<file path="src/rtl/pipe_hazard_ctrl.sv">
// Pipeline sequencing controller: load-use stall, taken-branch flush and dmem freeze,
// plus saturating performance counters and a sticky memory-timeout flag.
module pipe_hazard_ctrl #(
  parameter int FREEZE_TIMEOUT = 255,
  parameter int CNT_W          = 16
) (
  input  logic             clk,
  input  logic             reset,
  input  logic [4:0]       id_rs,
  input  logic [4:0]       id_rt,
  input  logic             id_uses_rs,
  input  logic             id_uses_rt,
  input  logic [4:0]       ex_rd,
  input  logic             ex_mem_read,
  input  logic             mem_branch_taken,
  input  logic             dmem_busy,
  output logic             pc_en,
  output logic             pc_sel_branch,
  output logic             if_id_en,
  output logic             if_id_flush,
  output logic             id_ex_en,
  output logic             id_ex_bubble,
  output logic             ex_mem_en,
  output logic             ex_mem_flush,
  output logic             mem_wb_en,
  output logic [CNT_W-1:0] stall_cnt,
  output logic [CNT_W-1:0] flush_cnt,
  output logic [CNT_W-1:0] freeze_cnt,
  output logic             mem_timeout_err,
  output logic [1:0]       state
);

  localparam int TO_W = $clog2(FREEZE_TIMEOUT + 1);

  typedef enum logic [1:0] {
    RUN    = 2'd0,
    STALL  = 2'd1,
    FREEZE = 2'd2
  } state_t;

  state_t            r_state;
  logic [CNT_W-1:0]  r_stall_cnt;
  logic [CNT_W-1:0]  r_flush_cnt;
  logic [CNT_W-1:0]  r_freeze_cnt;
  logic [TO_W-1:0]   r_to_cnt;
  logic              r_timeout_err;

  logic w_hazard;
  logic w_do_freeze;
  logic w_do_flush;
  logic w_do_stall;
  logic w_to_hit;

  // A load whose destination is r0 never creates a real dependency.
  assign w_hazard    = ex_mem_read && (ex_rd != 5'd0) &&
                       ((id_uses_rs && (id_rs == ex_rd)) || (id_uses_rt && (id_rt == ex_rd)));
  assign w_do_freeze = dmem_busy;
  assign w_do_flush  = !dmem_busy && mem_branch_taken;
  assign w_do_stall  = !dmem_busy && !mem_branch_taken && (r_state != STALL) && w_hazard;
  assign w_to_hit    = dmem_busy && (r_to_cnt >= TO_W'(FREEZE_TIMEOUT - 1));

  always_comb begin
    pc_en         = 1'b1;
    pc_sel_branch = 1'b0;
    if_id_en      = 1'b1;
    if_id_flush   = 1'b0;
    id_ex_en      = 1'b1;
    id_ex_bubble  = 1'b0;
    ex_mem_en     = 1'b1;
    ex_mem_flush  = 1'b0;
    mem_wb_en     = 1'b1;
    if (reset) begin
      pc_en        = 1'b0;
      if_id_en     = 1'b0;
      id_ex_en     = 1'b0;
      ex_mem_en    = 1'b0;
      mem_wb_en    = 1'b0;
      if_id_flush  = 1'b1;
      id_ex_bubble = 1'b1;
      ex_mem_flush = 1'b1;
    end else if (w_do_freeze) begin
      pc_en     = 1'b0;
      if_id_en  = 1'b0;
      id_ex_en  = 1'b0;
      ex_mem_en = 1'b0;
      mem_wb_en = 1'b0;
    end else if (w_do_flush) begin
      pc_sel_branch = 1'b1;
      if_id_flush   = 1'b1;
      id_ex_bubble  = 1'b1;
      ex_mem_flush  = 1'b1;
    end else if (w_do_stall) begin
      pc_en        = 1'b0;
      if_id_en     = 1'b0;
      id_ex_bubble = 1'b1;
    end else begin
      pc_en = 1'b1;
    end
  end

  always_ff @(posedge clk or posedge reset) begin
    if (reset) begin
      r_state <= RUN;
    end else if (w_do_freeze) begin
      r_state <= FREEZE;
    end else if (w_do_stall) begin
      r_state <= STALL;
    end else begin
      r_state <= RUN;
    end
  end

  // Counters hold at all-ones instead of wrapping.
  always_ff @(posedge clk or posedge reset) begin
    if (reset) begin
      r_stall_cnt  <= '0;
      r_flush_cnt  <= '0;
      r_freeze_cnt <= '0;
    end else begin
      if (w_do_stall && !(&r_stall_cnt))
        r_stall_cnt <= r_stall_cnt + CNT_W'(1);
      if (w_do_flush && !(&r_flush_cnt))
        r_flush_cnt <= r_flush_cnt + CNT_W'(1);
      if (w_do_freeze && !(&r_freeze_cnt))
        r_freeze_cnt <= r_freeze_cnt + CNT_W'(1);
    end
  end

  always_ff @(posedge clk or posedge reset) begin
    if (reset) begin
      r_to_cnt      <= '0;
      r_timeout_err <= 1'b0;
    end else begin
      if (!dmem_busy)
        r_to_cnt <= '0;
      else if (r_to_cnt != TO_W'(FREEZE_TIMEOUT))
        r_to_cnt <= r_to_cnt + TO_W'(1);
      if (w_to_hit)
        r_timeout_err <= 1'b1;
    end
  end

  assign stall_cnt       = r_stall_cnt;
  assign flush_cnt       = r_flush_cnt;
  assign freeze_cnt      = r_freeze_cnt;
  assign mem_timeout_err = r_timeout_err;
  assign state           = r_state;

endmodule

</file>
<file path="config.mk">
export PLATFORM = ihp-sg13g2
export DESIGN_NAME = pipe_hazard_ctrl
export DESIGN_NICKNAME = d
export VERILOG_FILES = /design/src/rtl/pipe_hazard_ctrl.sv
export SDC_FILE = /design/constraint.sdc
export NUM_CORES = 1
export LEC_CHECK = 0
export BUFFER_PORTS_ARGS = -buffer_cell sg13g2_buf_2
export CORE_AREA = 18 18 131 134
export CTS_BUF_LIST = sg13g2_buf_4
export DETAILED_ROUTE_END_ITERATION = 7
export DIE_AREA = 0 0 149 152
export PLACE_DENSITY = 0.66
export SKIP_CTS_REPAIR_TIMING = 1
export SYNTH_ARGS = -nofsm -noshare
export SYNTH_HDL_FRONTEND = slang
export SYNTH_SLANG_ARGS = --single-unit
</file>
<file path="constraint.sdc">
create_clock -name clk -period 2.1 [get_ports clk]
set_clock_uncertainty 0.05 [all_clocks]
set_input_delay 0.21 -clock clk [delete_from_list [all_inputs] [get_ports clk]]
set_output_delay 0.21 -clock clk [all_outputs]
set_load 0.005 [all_outputs]
</file>
[Word-level counts from Yosys, hierarchy flattened]
Cells that the tools add are included.
Operators by class
  magnitude comparators: 1
  muxes and demuxes: 18
  reduce and logical (&&, ||, !) cells: 22
  equal/unequal tests: 5
  add/subtract/negate cells: 4
Operator list (number)
  adder 16 x 1 -> 16 bit, second input constant: 3
  AND reduction 16 bit: 3
  two-way mux 8 bit: 2
  two-way mux 1 bit: 15
  logical AND 1 bit: 12
  == test 5 bit: 2
  adder 8 x 1 -> 8 bit, second input constant: 1
  >= comparator 8 bit, second input constant: 1
  != test 8 bit, second input constant: 1
  logical NOT 1 bit: 5
  nonzero test 5 bit: 1
  != test 2 x 1 -> 1 bit, second input constant: 2
  two-way mux 2 bit: 1
  logical OR 1 bit: 1
Storage, ports and cells
  logic and storage cells: 56
  flip-flop bits (word level): 59
  input port bits: 22

[Longest topological paths before layout]
Gate-level depths: netlist (run 1).
  depth after elaboration: 9
  mapped depth: 8
  gate-level depth less buffers: 5

[Worst setup path after synthesis (run 1)]
OpenSTA, ideal clock, no wires.
  path kind: input-to-output
  start: input ex_rd[0]
  end: output pc_en
  slack: 0.908 ns
  path buffers: 3
  arrival time: 0.932 ns
  cell stages on the path: 8
  cells stage by stage: xor2_1 -> nor4_1 -> a22oi_1 -> buf_4 -> buf_8 -> nor2_1 -> nor2b_1 -> buf_1
Between the ends
  longest elaborated chain between the ends: 9
  elaborated cells between the ends (all ways): 13
Ends and longest elaborated chain
  from (decl): line 13  | input logic [4:0] ex_rd,
  == test 5 bit: line 56  | ((id_uses_rs && (id_rs == ex_rd)) || (id_uses_rt && (id_rt == ex_rd)));
  logical AND 1 bit: line 56
  logical OR 1 bit: line 56
  logical AND 1 bit *: line 55  | assign w_hazard = ex_mem_read && (ex_rd != 5'd0) &&
  logical AND 1 bit *: line 59  | assign w_do_stall = !dmem_busy && !mem_branch_taken && (r_state != STALL) && w_hazard;
  two-way mux 1 bit * (4 in series)
  to (decl): line 17  | output logic pc_en,
Every way passes the cells marked *; elsewhere a longest branch is shown, timed or not.

[Final worst setup path (run 1)]
  start: register r_state[1], in the netlist state[1]
  end: output id_ex_bubble
Between the ends
  longest elaborated chain between the ends: 7
Ends and longest elaborated chain
  from (decl): line 41  | state_t r_state;
  from (signal assigned): line 103  | r_state <= RUN;
  from (signal assigned): line 105  | r_state <= FREEZE;
  from (signal assigned): line 107  | r_state <= STALL;
  != test 2 x 1 -> 1 bit: line 59
  logical AND 1 bit (2 in series): line 59
  two-way mux 1 bit: line 92  | end else if (w_do_stall) begin
  two-way mux 1 bit: line 87  | end else if (w_do_flush) begin
  two-way mux 1 bit: line 81  | end else if (w_do_freeze) begin
  two-way mux 1 bit: line 72  | if (reset) begin
  to (decl): line 22  | output logic id_ex_bubble,
No other way between the ends.

==> impl_summary.log, run 1 <==
[metrics] failing checks: fanout limit
[metrics] total of fill cells in the finished design: 748
[metrics] height of the chip: 152 um
[metrics] proportion of total power due to net switching: 0.196
[metrics] uppermost layer routed: Metal4
[metrics] post-place instance area: 0.00603 mm2
[metrics] total vias in the final route: 2343
[metrics] Clk Latency, worst-skew pair: 0.28 ns
[metrics] Internal: 2200 uW
[metrics] Cell Area, Synth: 0.00532 mm2
[metrics] Area Overhead vs Synth: 18.6%
[metrics] Sequential cell area: 0.00289 mm2
[metrics] weighted congestion reported at the end of routability-driven placement: 0.548
[metrics] GRT overflow: 0
[metrics] DP HPWL: 7530 um
[metrics] number of distinct standard cells referenced by the synthesized netlist: 30
[metrics] Std-Cell Core Area: 0.0127 mm2
[metrics] maximum buffer depth of the clock tree: 2
[metrics] CTS root buf: sg13g2_buf_4
[metrics] Worst setup EP type: output port
[metrics] area fraction in compound gates after synthesis: 0.0402
[metrics] first-pass GRT wire length: 15600 um
[metrics] mux contribution to synthesized area: 0.0102
[metrics] all-layer global routing usage: 0.0616
[metrics] most used cells in the layout excluding fill and tap cells: sg13g2_buf_2 (81), sg13g2_dfrbpq_1 (59), sg13g2_xor2_1 (26), sg13g2_xnor2_1 (20), sg13g2_nand3_1 (19)
[metrics] part of the Yosys area used for sequential elements: 0.544
[metrics] Gate power share: 0.128
[metrics] Final Hold Viols: 0
[metrics] most common library cell in the layout ignoring fill and taps: sg13g2_buf_2
[metrics] Metal4 wire len: 69 um
[metrics] count of H-tree levels built during CTS: 4
[metrics] detailed-route DRC error count: 0
[metrics] Simple-Gate Fraction of Synth Area: 0.245
[metrics] Inserted Diodes: 0
[metrics] NumNets Final: 415
[metrics] share of layout cells above drive strength 1: 0.253
[metrics] multi-input gate area in the final layout: 0.00224 mm2
[metrics] status: finished, violations left
[metrics] DR iter-0 viols: 125
[metrics] die area: 0.0226 mm2
[metrics] setup repair after global routing missed its margin: no
[metrics] fraction of post-synthesis cell area in the top cell type by area: 0.544
[metrics] leak pwr: 0.430 uW
[metrics] Psw: 534 uW
[metrics] residual antenna-violating net count after detailed routing: 0
[metrics] initial core utilization: 0.418
[metrics] TritonCTS sink count: 59
[metrics] standard-cell rows: 30
[metrics] largest family of logic cells by synthesized area: simple AND/OR/NAND/NOR gates
[metrics] clock period minus final worst setup slack: 1.43 ns
[metrics] input/output buffers: 81
[metrics] largest cells by area after synthesis: sg13g2_dfrbpq_1 (54%), sg13g2_xor2_1 (7.1%), sg13g2_xnor2_1 (5.5%)
[metrics] power per unit of standard cell area: 433 mW/mm2
[metrics] clock tree from TritonCTS: built
[metrics] total routed wire length on the Metal2 layer: 5050 um
[metrics] Setup Crit Path Kind: reg2out
[metrics] Chip Width: 149 um
[metrics] Peak VDD IR: 0.00310 V
[metrics] post-synthesis register bit count: 59
[metrics] critical path startpoint category: register
[metrics] initial antenna violation count: 0
[metrics] total of warnings raised by yosys: 1
[metrics] clk slew on worst S/H paths: 0.04 ns
[metrics] via count of the first global-routing pass: 2459
[metrics] number of CTS-inserted buffers: 17
[metrics] library cell occupying the most area in the post-synthesis netlist: sg13g2_dfrbpq_1
[metrics] class of the most critical hold timing path: in2reg
[metrics] pins over their fanout limit: 1
[metrics] Pre-antenna DRT Iters: 4
[metrics] average cell area after synthesis: 18.3 um2
[metrics] per-cell via count in the routed design: 5.92
[metrics] Final setup violation count: 0
[metrics] tightest hold margin: 0.194 ns
[metrics] Metal3 routed wirelength: 4700 um
[metrics] Setup TNS: 0 ns
[metrics] arrival time of data at the critical path endpoint: 1.17 ns
[metrics] Clk network pwr share: 0.206
[metrics] worst endpoint required time: 1.84 ns
[metrics] post-detailed-route wirelength per cell: 24.8 um
[metrics] timing-limited maximum frequency: 700 MHz
[metrics] top fanout value on the critical path: 3
[metrics] area share of xor/xnor cells in the synthesized design: 0.126
[metrics] Reg power frac: 0.667
[metrics] pin count of the biggest net entering global routing: 17
[metrics] post-route cell area: 0.00631 mm2
[metrics] tap cells: 0
[metrics] actual transition at the worst max-transition pin: 0.287 ns
[metrics] number of ports placed on the die boundary: 82
[metrics] Post-Synthesis Net Count: 312
[metrics] instance count of the mapped netlist: 290
[metrics] Slew HR: 0.886
[metrics] total routed wirelength: 9820 um
[metrics] Period Utilization, post-route: 0.680
[metrics] number of max-capacitance violations reported: 0
[metrics] Slew Limit Fails: 0
==> registers in the layout, indices dropped and copies added, names as in the netlist <==
register	cells
mem_timeout_err	1
r_to_cnt	8
state	2
flush_cnt	16
stall_cnt	16
freeze_cnt	16
==> worst paths after layout <==
| path | startpoint | endpoint | slack [ns] | cells past startpoint |
|---|---|---|---|---|
| worst max-delay path | state[1] | id_ex_bubble | 0.67 | 6 |
| min in group asynchronous | reset | freeze_cnt[6] | 0.27 | 2 |
| worst min register to register | stall_cnt[7] | stall_cnt[7] | 0.24 | 1 |
| worst min-delay path | dmem_busy | flush_cnt[6] | 0.19 | 4 |
| max in group asynchronous | reset | stall_cnt[11] | 1.22 | 4 |
| worst max register to register | stall_cnt[3] | stall_cnt[6] | 0.76 | 6 |
==> area by class of cell <==
class,count,share of cell area
flip-flops and latches,59,0.458
multi-input cells,207,0.355
repair buffers,95,0.133
clock buffers,17,0.0391
inverters,13,0.0112
clock inverters,5,0.00431
==> kinds of logic after synthesis <==
group	after synthesis
AND/OR/NAND/NOR	136
flip-flops	59
XOR/XNOR	46
buffers and inverters	24
AO/OA/AOI/OAI	22
multiplexers	3
==> critical path: stages (launching register included) <==
cell and delay (ns):
sg13g2_dfrbpq_1 0.18, sg13g2_nand2b_1 0.07, sg13g2_nand3_1 0.11, sg13g2_or2_1 0.15, sg13g2_nor2_1 0.17, sg13g2_or2_1 0.13, sg13g2_buf_2 0.07
==> routing by layer <==
metal,global-route usage,vias up
Metal1,-,1255
Metal2,0.146,1070
Metal5,0,-
Metal3,0.104,18
Metal4,0,0
==> synthesized netlist by cell type <==
cell              n
sg13g2_a21o_1     3
sg13g2_a21oi_1   10
sg13g2_a22oi_1    2
sg13g2_and2_1    12
sg13g2_and3_1     2
sg13g2_and4_1     9
sg13g2_buf_1      6
sg13g2_buf_2      1
sg13g2_buf_4      3
sg13g2_buf_8      1
sg13g2_dfrbpq_1  59
sg13g2_inv_1     13
sg13g2_mux2_1     3
sg13g2_nand2_1   17
sg13g2_nand2b_1   5
sg13g2_nand3_1   19
sg13g2_nand3b_1   1
sg13g2_nand4_1   11
sg13g2_nor2_1    18
sg13g2_nor2b_1    8
sg13g2_nor3_1    13
sg13g2_nor3_2     1
sg13g2_nor4_1    12
sg13g2_nor4_2     1
sg13g2_o21ai_1    7
sg13g2_or2_1      5
sg13g2_or3_1      1
sg13g2_or4_1      1
sg13g2_xnor2_1   20
sg13g2_xor2_1    26
==> power by group through the flow <==
stage | registers (uW) | clock network (uW) | logic [uW]
after global placement | 1830 | 0 | 345
after floorplan | 1820 | 0 | 179
after CTS | 1820 | 579 | 356
final | 1820 | 562 | 348
after detailed placement | 1840 | 0 | 354
after global routing | 1840 | 631 | 389
==> through the flow <==
stage	total power, uW	utilization	std cells	setup WS, ns
6_report	2730	0.495	396	0.672
5_1_grt	2860	0.495	396	0.520
4_1_cts	2760	0.495	396	0.619
3_5_place_dp	2190	0.474	374	0.542
3_3_place_gp	2180	0.474	374	0.599
2_1_floorplan	2000	-	290	0.597
(Power assumes the default switching activity.)
==> run 2, diff against run 1 <==
==> constraint.sdc (replaced) <==
create_clock -name clk -period 1.4 [get_ports clk]
set_clock_uncertainty 0.05 [all_clocks]
set_input_delay 0.14 -clock clk [delete_from_list [all_inputs] [get_ports clk]]
set_output_delay 0.14 -clock clk [all_outputs]
set_load 0.005 [all_outputs]
==> run 2 against run 1 <==
- sequential power increased by 49%
- power increased by 51%
- die area stayed put
- the run still ends with fanout limit unresolved
- critical endpoint is now freeze_cnt[10]
- highest routed layer is now Metal5
- final cell count grew 2.8%
- global-route usage rose by 0.17 points
- critical path depth up 2
- flip-flop and latch count did not move
- design area rose by 2.0%
- register-to-register slack worse by 0.66 ns
- non-clock buffer count up 11
==> impl_summary.log, run 2 (synthesis results as in run 1) <==
[metrics] class of the most critical hold timing path: in2async
[metrics] arrival time of data at the critical path endpoint: 1.42 ns (+0.25 ns)
[metrics] clock tree from TritonCTS: built
[metrics] Setup Crit Path Kind: in2reg
[metrics] status: finished, violations left
[metrics] GRT overflow: 0 (unchanged)
[metrics] via count of the first global-routing pass: 2506 (+1.9%)
[metrics] detailed-route DRC error count: 0 (unchanged)
[metrics] number of ports placed on the die boundary: 82 (unchanged)
[metrics] power per unit of standard cell area: 640 mW/mm2 (+48%)
[metrics] actual transition at the worst max-transition pin: 0.283 ns (-0.00363 ns)
[metrics] number of CTS-inserted buffers: 17 (unchanged)
[metrics] clk slew on worst S/H paths: 0.04 ns (about the same)
[metrics] total routed wirelength: 10000 um (+2.2%)
[metrics] total routed wire length on the Metal2 layer: 5110 um (+1.1%)
[metrics] pins over their fanout limit: 1 (unchanged)
[metrics] maximum buffer depth of the clock tree: 2 (unchanged)
[metrics] timing-limited maximum frequency: 765 MHz
[metrics] Final Hold Viols: 0 (unchanged)
[metrics] per-cell via count in the routed design: 5.74 (-2.9%)
[metrics] leak pwr: 0.424 uW (-1.4%)
[metrics] Metal3 routed wirelength: 4790 um (+1.9%)
[metrics] cells traversed along the worst timing path: buf_2 -> dlygate4sd3_1 -> buf_2 -> nand3_1 -> nor3_2 -> buf_1 -> nand4_1 -> xnor2_1
[metrics] Metal4 wire len: 105 um (+52%)
[metrics] most common library cell in the layout ignoring fill and taps: sg13g2_buf_2
[metrics] worst-path cell with the longest stage delay: sg13g2_dlygate4sd3_1
[metrics] post-detailed-route wirelength per cell: 24.7 um (-0.53%)
[metrics] Slew Limit Fails: 0 (unchanged)
[metrics] top fanout value on the critical path: 7 (+4)
[metrics] weighted congestion reported at the end of routability-driven placement: 0.545 (-0.46%)
[metrics] overall power: 4120 uW (+51%)
[metrics] input/output buffers: 81 (unchanged)
[metrics] critical path startpoint category: input port
[metrics] NumNets Final: 426 (+2.7%)
[metrics] CP Buf/Inv Count: 4 (+3)
[metrics] number of max-capacitance violations reported: 0 (unchanged)
[metrics] uppermost layer routed: Metal5
[metrics] Worst path top cell family by delay: buffers and inverters
[metrics] height of the chip: 152 um (unchanged)
[metrics] total vias in the final route: 2338 (-0.21%)
[metrics] setup repair after global routing missed its margin: yes
[metrics] Area Overhead vs Synth: 21.0%
[metrics] CTS root buf: sg13g2_buf_4
[metrics] standard-cell rows: 30 (unchanged)
[metrics] Pre-antenna DRT Iters: 4 (unchanged)
[metrics] DR iter-0 viols: 105 (-16%)
[metrics] total of fill cells in the finished design: 746 (-0.27%)
[metrics] worst endpoint required time: 1.51 ns (-0.33 ns)
[metrics] share of layout cells above drive strength 1: 0.263 (+0.0104)
[metrics] Period Utilization, post-route: 0.933
[metrics] Final setup violation count: 0 (unchanged)
[metrics] tap cells: 0 (unchanged)
[metrics] all-layer global routing usage: 0.0633 (+0.00172)
[metrics] failing checks: fanout limit
[metrics] die area: 0.0226 mm2 (unchanged)
[metrics] Peak VDD IR: 0.00520 V (+68%)
[metrics] pin count of the biggest net entering global routing: 17 (unchanged)
[metrics] TritonCTS sink count: 59 (unchanged)
[metrics] Std-Cell Core Area: 0.0127 mm2 (unchanged)
[metrics] stage delay of the slowest cell on the critical path: 0.36 ns (+0.18 ns)
[metrics] Clk Latency, worst-skew pair: 0.28 ns (about the same)
[metrics] Chip Width: 149 um (unchanged)
[metrics] most used cells in the layout excluding fill and tap cells: sg13g2_buf_2 (83), sg13g2_dfrbpq_1 (59), sg13g2_xor2_1 (26), sg13g2_buf_1 (21), sg13g2_xnor2_1 (20)
[metrics] initial antenna violation count: 0 (unchanged)
[metrics] Inserted Diodes: 0 (unchanged)
[metrics] dominant cell type by count on the critical path: sg13g2_buf_2
[metrics] count of H-tree levels built during CTS: 4 (unchanged)
[metrics] first-pass GRT wire length: 16000 um (+2.3%)
[metrics] DP HPWL: 7860 um (+4.4%)
[metrics] post-place instance area: 0.00612 mm2 (+1.4%)
[metrics] Worst setup EP type: register
[metrics] post-route cell area: 0.00644 mm2 (+2.0%)
[metrics] clock period minus final worst setup slack: 1.31 ns
[metrics] Slew HR: 0.887 (+0.00145)
[metrics] residual antenna-violating net count after detailed routing: 0 (unchanged)
[metrics] initial core utilization: 0.418 (unchanged)
## run 2: per-layer routing
| metal | vias to the layer above | GRT usage |
|---|---|---|
| Metal5 | - | 0 |
| Metal4 | 3 | 0 |
| Metal3 | 30 | 0.110 |
| Metal2 | 1023 | 0.147 |
| Metal1 | 1282 | - |
## run 2: where the power goes
part	switching, uW	internal (uW)
clock	404	451
combinational	256	283
sequential	150	2570
## run 2: worst paths after layout
| check | start | endpoint | slack (ns) | cells after the start |
|---|---|---|---|---|
| worst min register to register | mem_timeout_err | mem_timeout_err | 0.24 | 1 |
| worst max register to register | freeze_cnt[9] | freeze_cnt[3] | 0.10 | 5 |
| worst min-delay path | reset | freeze_cnt[13] | 0.09 | 2 |
| min in group clk | ex_mem_read | state[0] | 0.10 | 4 |
| worst max-delay path | dmem_busy | freeze_cnt[10] | 0.09 | 8 |
| max in group asynchronous | reset | stall_cnt[14] | 0.82 | 4 |
## run 2: worst register-to-register path: cells and delay by family, from the launching register on
| family | cells | stage delay (ns) |
|---|---|---|
| flip-flops | 1 | 0.22 |
| AND/OR/NAND/NOR | 5 | 0.92 |
## run 2: area by class of cell
class	instances	area [um2]	share of cell area
clock buffer	17	247	0.0383
sequential	59	2890	0.449
clock inverter	5	27.2	0.00423
inverter	13	72.6	0.0113
multi-input combinational	207	2260	0.352
timing repair buffer	106	936	0.145
## run 2: per-stage QoR
stage	worst slack (ns)	util	cells	hold slack (ns)	TNS, ns
floorplan	0.220	-	290	0.122	0
global placement	0.0918	0.480	384	0.225	0
detailed placement	0.0569	0.480	384	0.228	0
CTS	0.0513	0.502	406	0.0135	0
global route	-0.00766	0.505	407	0.0725	-0.0151
finish	0.0934	0.505	407	0.0885	0
==> run 3, diff against run 2 <==
--- a/config.mk
+++ b/config.mk
@@ -6,10 +6,10 @@
 export NUM_CORES = 1
 export LEC_CHECK = 0
 export BUFFER_PORTS_ARGS = -buffer_cell sg13g2_buf_2
-export CORE_AREA = 18 18 131 134
+export CORE_AREA = 24 24 137 140
 export CTS_BUF_LIST = sg13g2_buf_4
 export DETAILED_ROUTE_END_ITERATION = 7
-export DIE_AREA = 0 0 149 152
+export DIE_AREA = 0 0 161 164
 export PLACE_DENSITY = 0.66
 export SKIP_CTS_REPAIR_TIMING = 1
 export SYNTH_ARGS = -nofsm -noshare
==> run 3 against run 2 <==
- the flow still finishes with violations (fanout limit)
- non-clock buffer count is 1 lower
- worst hold slack gained 0.040 ns
- sequential share of layout area rose by 0.15 points
- setup slack improved by 0.0041 ns
- utilization shrank 0.39 points
- final cell count down 0.25%
- routed wire length is 2.8% higher
- critical path depth is 2 lower
- largest power group unchanged
- highest routed layer is now Metal4
==> impl_summary.log, run 3 (synthesis results as in run 1) <==
[metrics] status: finished, violations left
[metrics] failing checks: fanout limit
[metrics] first-pass GRT wire length: 16300 um (+2.0%)
[metrics] initial antenna violation count: 0 (unchanged)
[metrics] Period Utilization, post-route: 0.930 (-0.00291)
[metrics] total routed wirelength: 10300 um (+2.8%)
[metrics] setup repair after global routing missed its margin: yes
[metrics] Clk Latency, worst-skew pair: 0.28 ns (about the same)
[metrics] number of CTS-inserted buffers: 17 (unchanged)
[metrics] clk slew on worst S/H paths: 0.04 ns (about the same)
[metrics] Setup TNS: 0 ns (unchanged)
[metrics] Chip Width: 161 um (+8.1%)
[metrics] Setup Crit Path Kind: reg2reg
[metrics] post-place instance area: 0.00611 mm2 (-0.12%)
[metrics] instance count after placement with tap cells included: 384 (unchanged)
[metrics] reg-to-reg slack, setup: 0.1 ns (about the same)
[metrics] count of H-tree levels built during CTS: 4 (unchanged)
[metrics] arrival time of data at the critical path endpoint: 1.41 ns (about the same)
[metrics] critical path startpoint category: register
[metrics] detailed-route DRC error count: 0 (unchanged)
[metrics] via count of the first global-routing pass: 2517 (+0.44%)
[metrics] launch point of the worst reg-to-reg path: stall_cnt[0]
[metrics] post-route cell area: 0.00641 mm2 (-0.34%)
[metrics] worst endpoint required time: 1.51 ns (about the same)
[metrics] dominant cell type by count on the critical path: sg13g2_and4_1
[metrics] Worst Hold Path EP: state[0]
[metrics] total vias in the final route: 2358 (+0.86%)
[metrics] Worst setup EP type: register
[metrics] height of the chip: 164 um (+7.9%)
[metrics] all-layer global routing usage: 0.0553 (-0.00800)
[metrics] clock tree from TritonCTS: built
[metrics] critical register-to-register path endpoint: stall_cnt[6]
[metrics] post-detailed-route wirelength per cell: 25.4 um (+3.1%)
[metrics] power per unit of standard cell area: 643 mW/mm2 (+0.48%)
[metrics] Worst path top cell family by delay: simple AND/OR/NAND/NOR gates
[metrics] number of max-capacitance violations reported: 0 (unchanged)
[metrics] non-filler cells in the finished layout: 406 (-0.25%)
[metrics] most common library cell in the layout ignoring fill and taps: sg13g2_buf_2
[metrics] number of ports placed on the die boundary: 82 (unchanged)
[metrics] cells traversed along the worst timing path: and4_1 -> and4_1 -> or3_1 -> buf_2 -> nor3_1 -> xor2_1
[metrics] stage delay of the slowest cell on the critical path: 0.23 ns (-0.13 ns)
[metrics] class of the most critical hold timing path: in2reg
[metrics] worst-path cell with the longest stage delay: sg13g2_and4_1
[metrics] Slew Limit Fails: 0 (unchanged)
[metrics] timing-limited maximum frequency: 768 MHz (+0.31%)
[metrics] Slew HR: 0.906 (+0.0184)
[metrics] critical hold path startpoint: ex_mem_read
[metrics] DP HPWL: 8200 um (+4.3%)
[metrics] Final setup violation count: 0 (unchanged)
[metrics] top fanout value on the critical path: 8 (+1)
[metrics] DR iter-0 viols: 122 (+16%)
[metrics] maximum buffer depth of the clock tree: 2 (unchanged)
[metrics] residual antenna-violating net count after detailed routing: 0 (unchanged)
[metrics] share of layout cells above drive strength 1: 0.264 (+0.000648)
[metrics] Peak VDD IR: 0.00773 V (+49%)
[metrics] pins over their fanout limit: 1 (unchanged)
[metrics] initial core utilization: 0.416 (-0.00178)
[metrics] GRT overflow: 0 (unchanged)
[metrics] NumNets Final: 425 (-0.23%)
[metrics] worst hold path stage count: 4
[metrics] Final Hold Viols: 0 (unchanged)
[metrics] weighted congestion reported at the end of routability-driven placement: 0.565 (+3.7%)
[metrics] total of fill cells in the finished design: 766 (+2.7%)
[metrics] standard-cell rows: 30 (unchanged)
[metrics] pin count of the biggest net entering global routing: 17 (unchanged)
[metrics] Area Overhead vs Synth: 20.6%
[metrics] CTS root buf: sg13g2_buf_4
[metrics] Inserted Diodes: 0 (unchanged)
[metrics] per-cell via count in the routed design: 5.81 (+1.1%)
[metrics] cell count of the worst reg-to-reg path: 6 (+1)
[metrics] most used cells in the layout excluding fill and tap cells: sg13g2_buf_2 (83), sg13g2_dfrbpq_1 (59), sg13g2_xor2_1 (26), sg13g2_buf_1 (22), sg13g2_xnor2_1 (20)
[metrics] actual transition at the worst max-transition pin: 0.237 ns (-0.0461 ns)
[metrics] Pre-antenna DRT Iters: 4 (unchanged)
[metrics] Std-Cell Core Area: 0.0128 mm2 (+0.43%)
[metrics] CP Buf/Inv Count: 1 (-3)
[metrics] TritonCTS sink count: 59 (unchanged)
[metrics] tap cells: 0 (unchanged)
[metrics] clock period minus final worst setup slack: 1.30 ns (-0.00407 ns)
[metrics] input/output buffers: 81 (unchanged)
[metrics] leak pwr: 0.423 uW (-0.22%)
[metrics] die area: 0.0264 mm2 (+17%)
==> run 3: worst reg2reg max path: cells and delay by family (launching register included) <==
kind                   cells  stage delay, ns
flip-flops                 1            0.22
buffers and inverters      1            0.17
XOR/XNOR                   1            0.10
AND/OR/NAND/NOR            4            0.64
==> run 3: report_power, final <==
part           switching [uW]  internal [uW]
logic                     261            283
clock network             402            451
registers                 153           2570
==> run 3: worst max path at each step <==
| stage | from | end | slack [ns] | depth (start not counted) |
|---|---|---|---|---|
| finish | stall_cnt[0] | stall_cnt[6] | 0.1 | 6 |
| global route | state[1] | id_ex_bubble | -0.003 | 6 |
| CTS | state[1] | id_ex_bubble | -0.01 | 6 |
| detailed placement | ex_rd[3] | stall_cnt[14] | 0.03 | 7 |
| global placement | ex_rd[0] | stall_cnt[14] | 0.06 | 7 |
| floorplan | stall_cnt[3] | stall_cnt[3] | 0.22 | 8 |
==> run 3: per-stage QoR <==
step	utilization	hold slack, ns	total power (uW)	setup WS, ns
floorplan	-	0.122	2990	0.220
global placement	0.478	0.224	3300	0.0601
detailed placement	0.478	0.228	3310	0.0314
CTS	0.499	0.129	4160	-0.0111
global route	0.501	0.137	4330	-0.00321
finish	0.501	0.128	4120	0.0975
==> run 3: routing by layer <==
metal	up-vias	routed length, um	GRT usage
Metal3	11	4950	0.0913
Metal2	1066	5330	0.135
Metal5	-	0	0
Metal4	0	45	0
Metal1	1281	-	-
==> run 3: cell type report <==
type,count,area [um2],share of cell area
repair buffers,105,913,0.142
inverters,13,72.6,0.0113
clock buffers,17,247,0.0385
clock inverters,5,27.2,0.00424
multi-input cells,207,2260,0.353
flip-flops and latches,59,2890,0.451
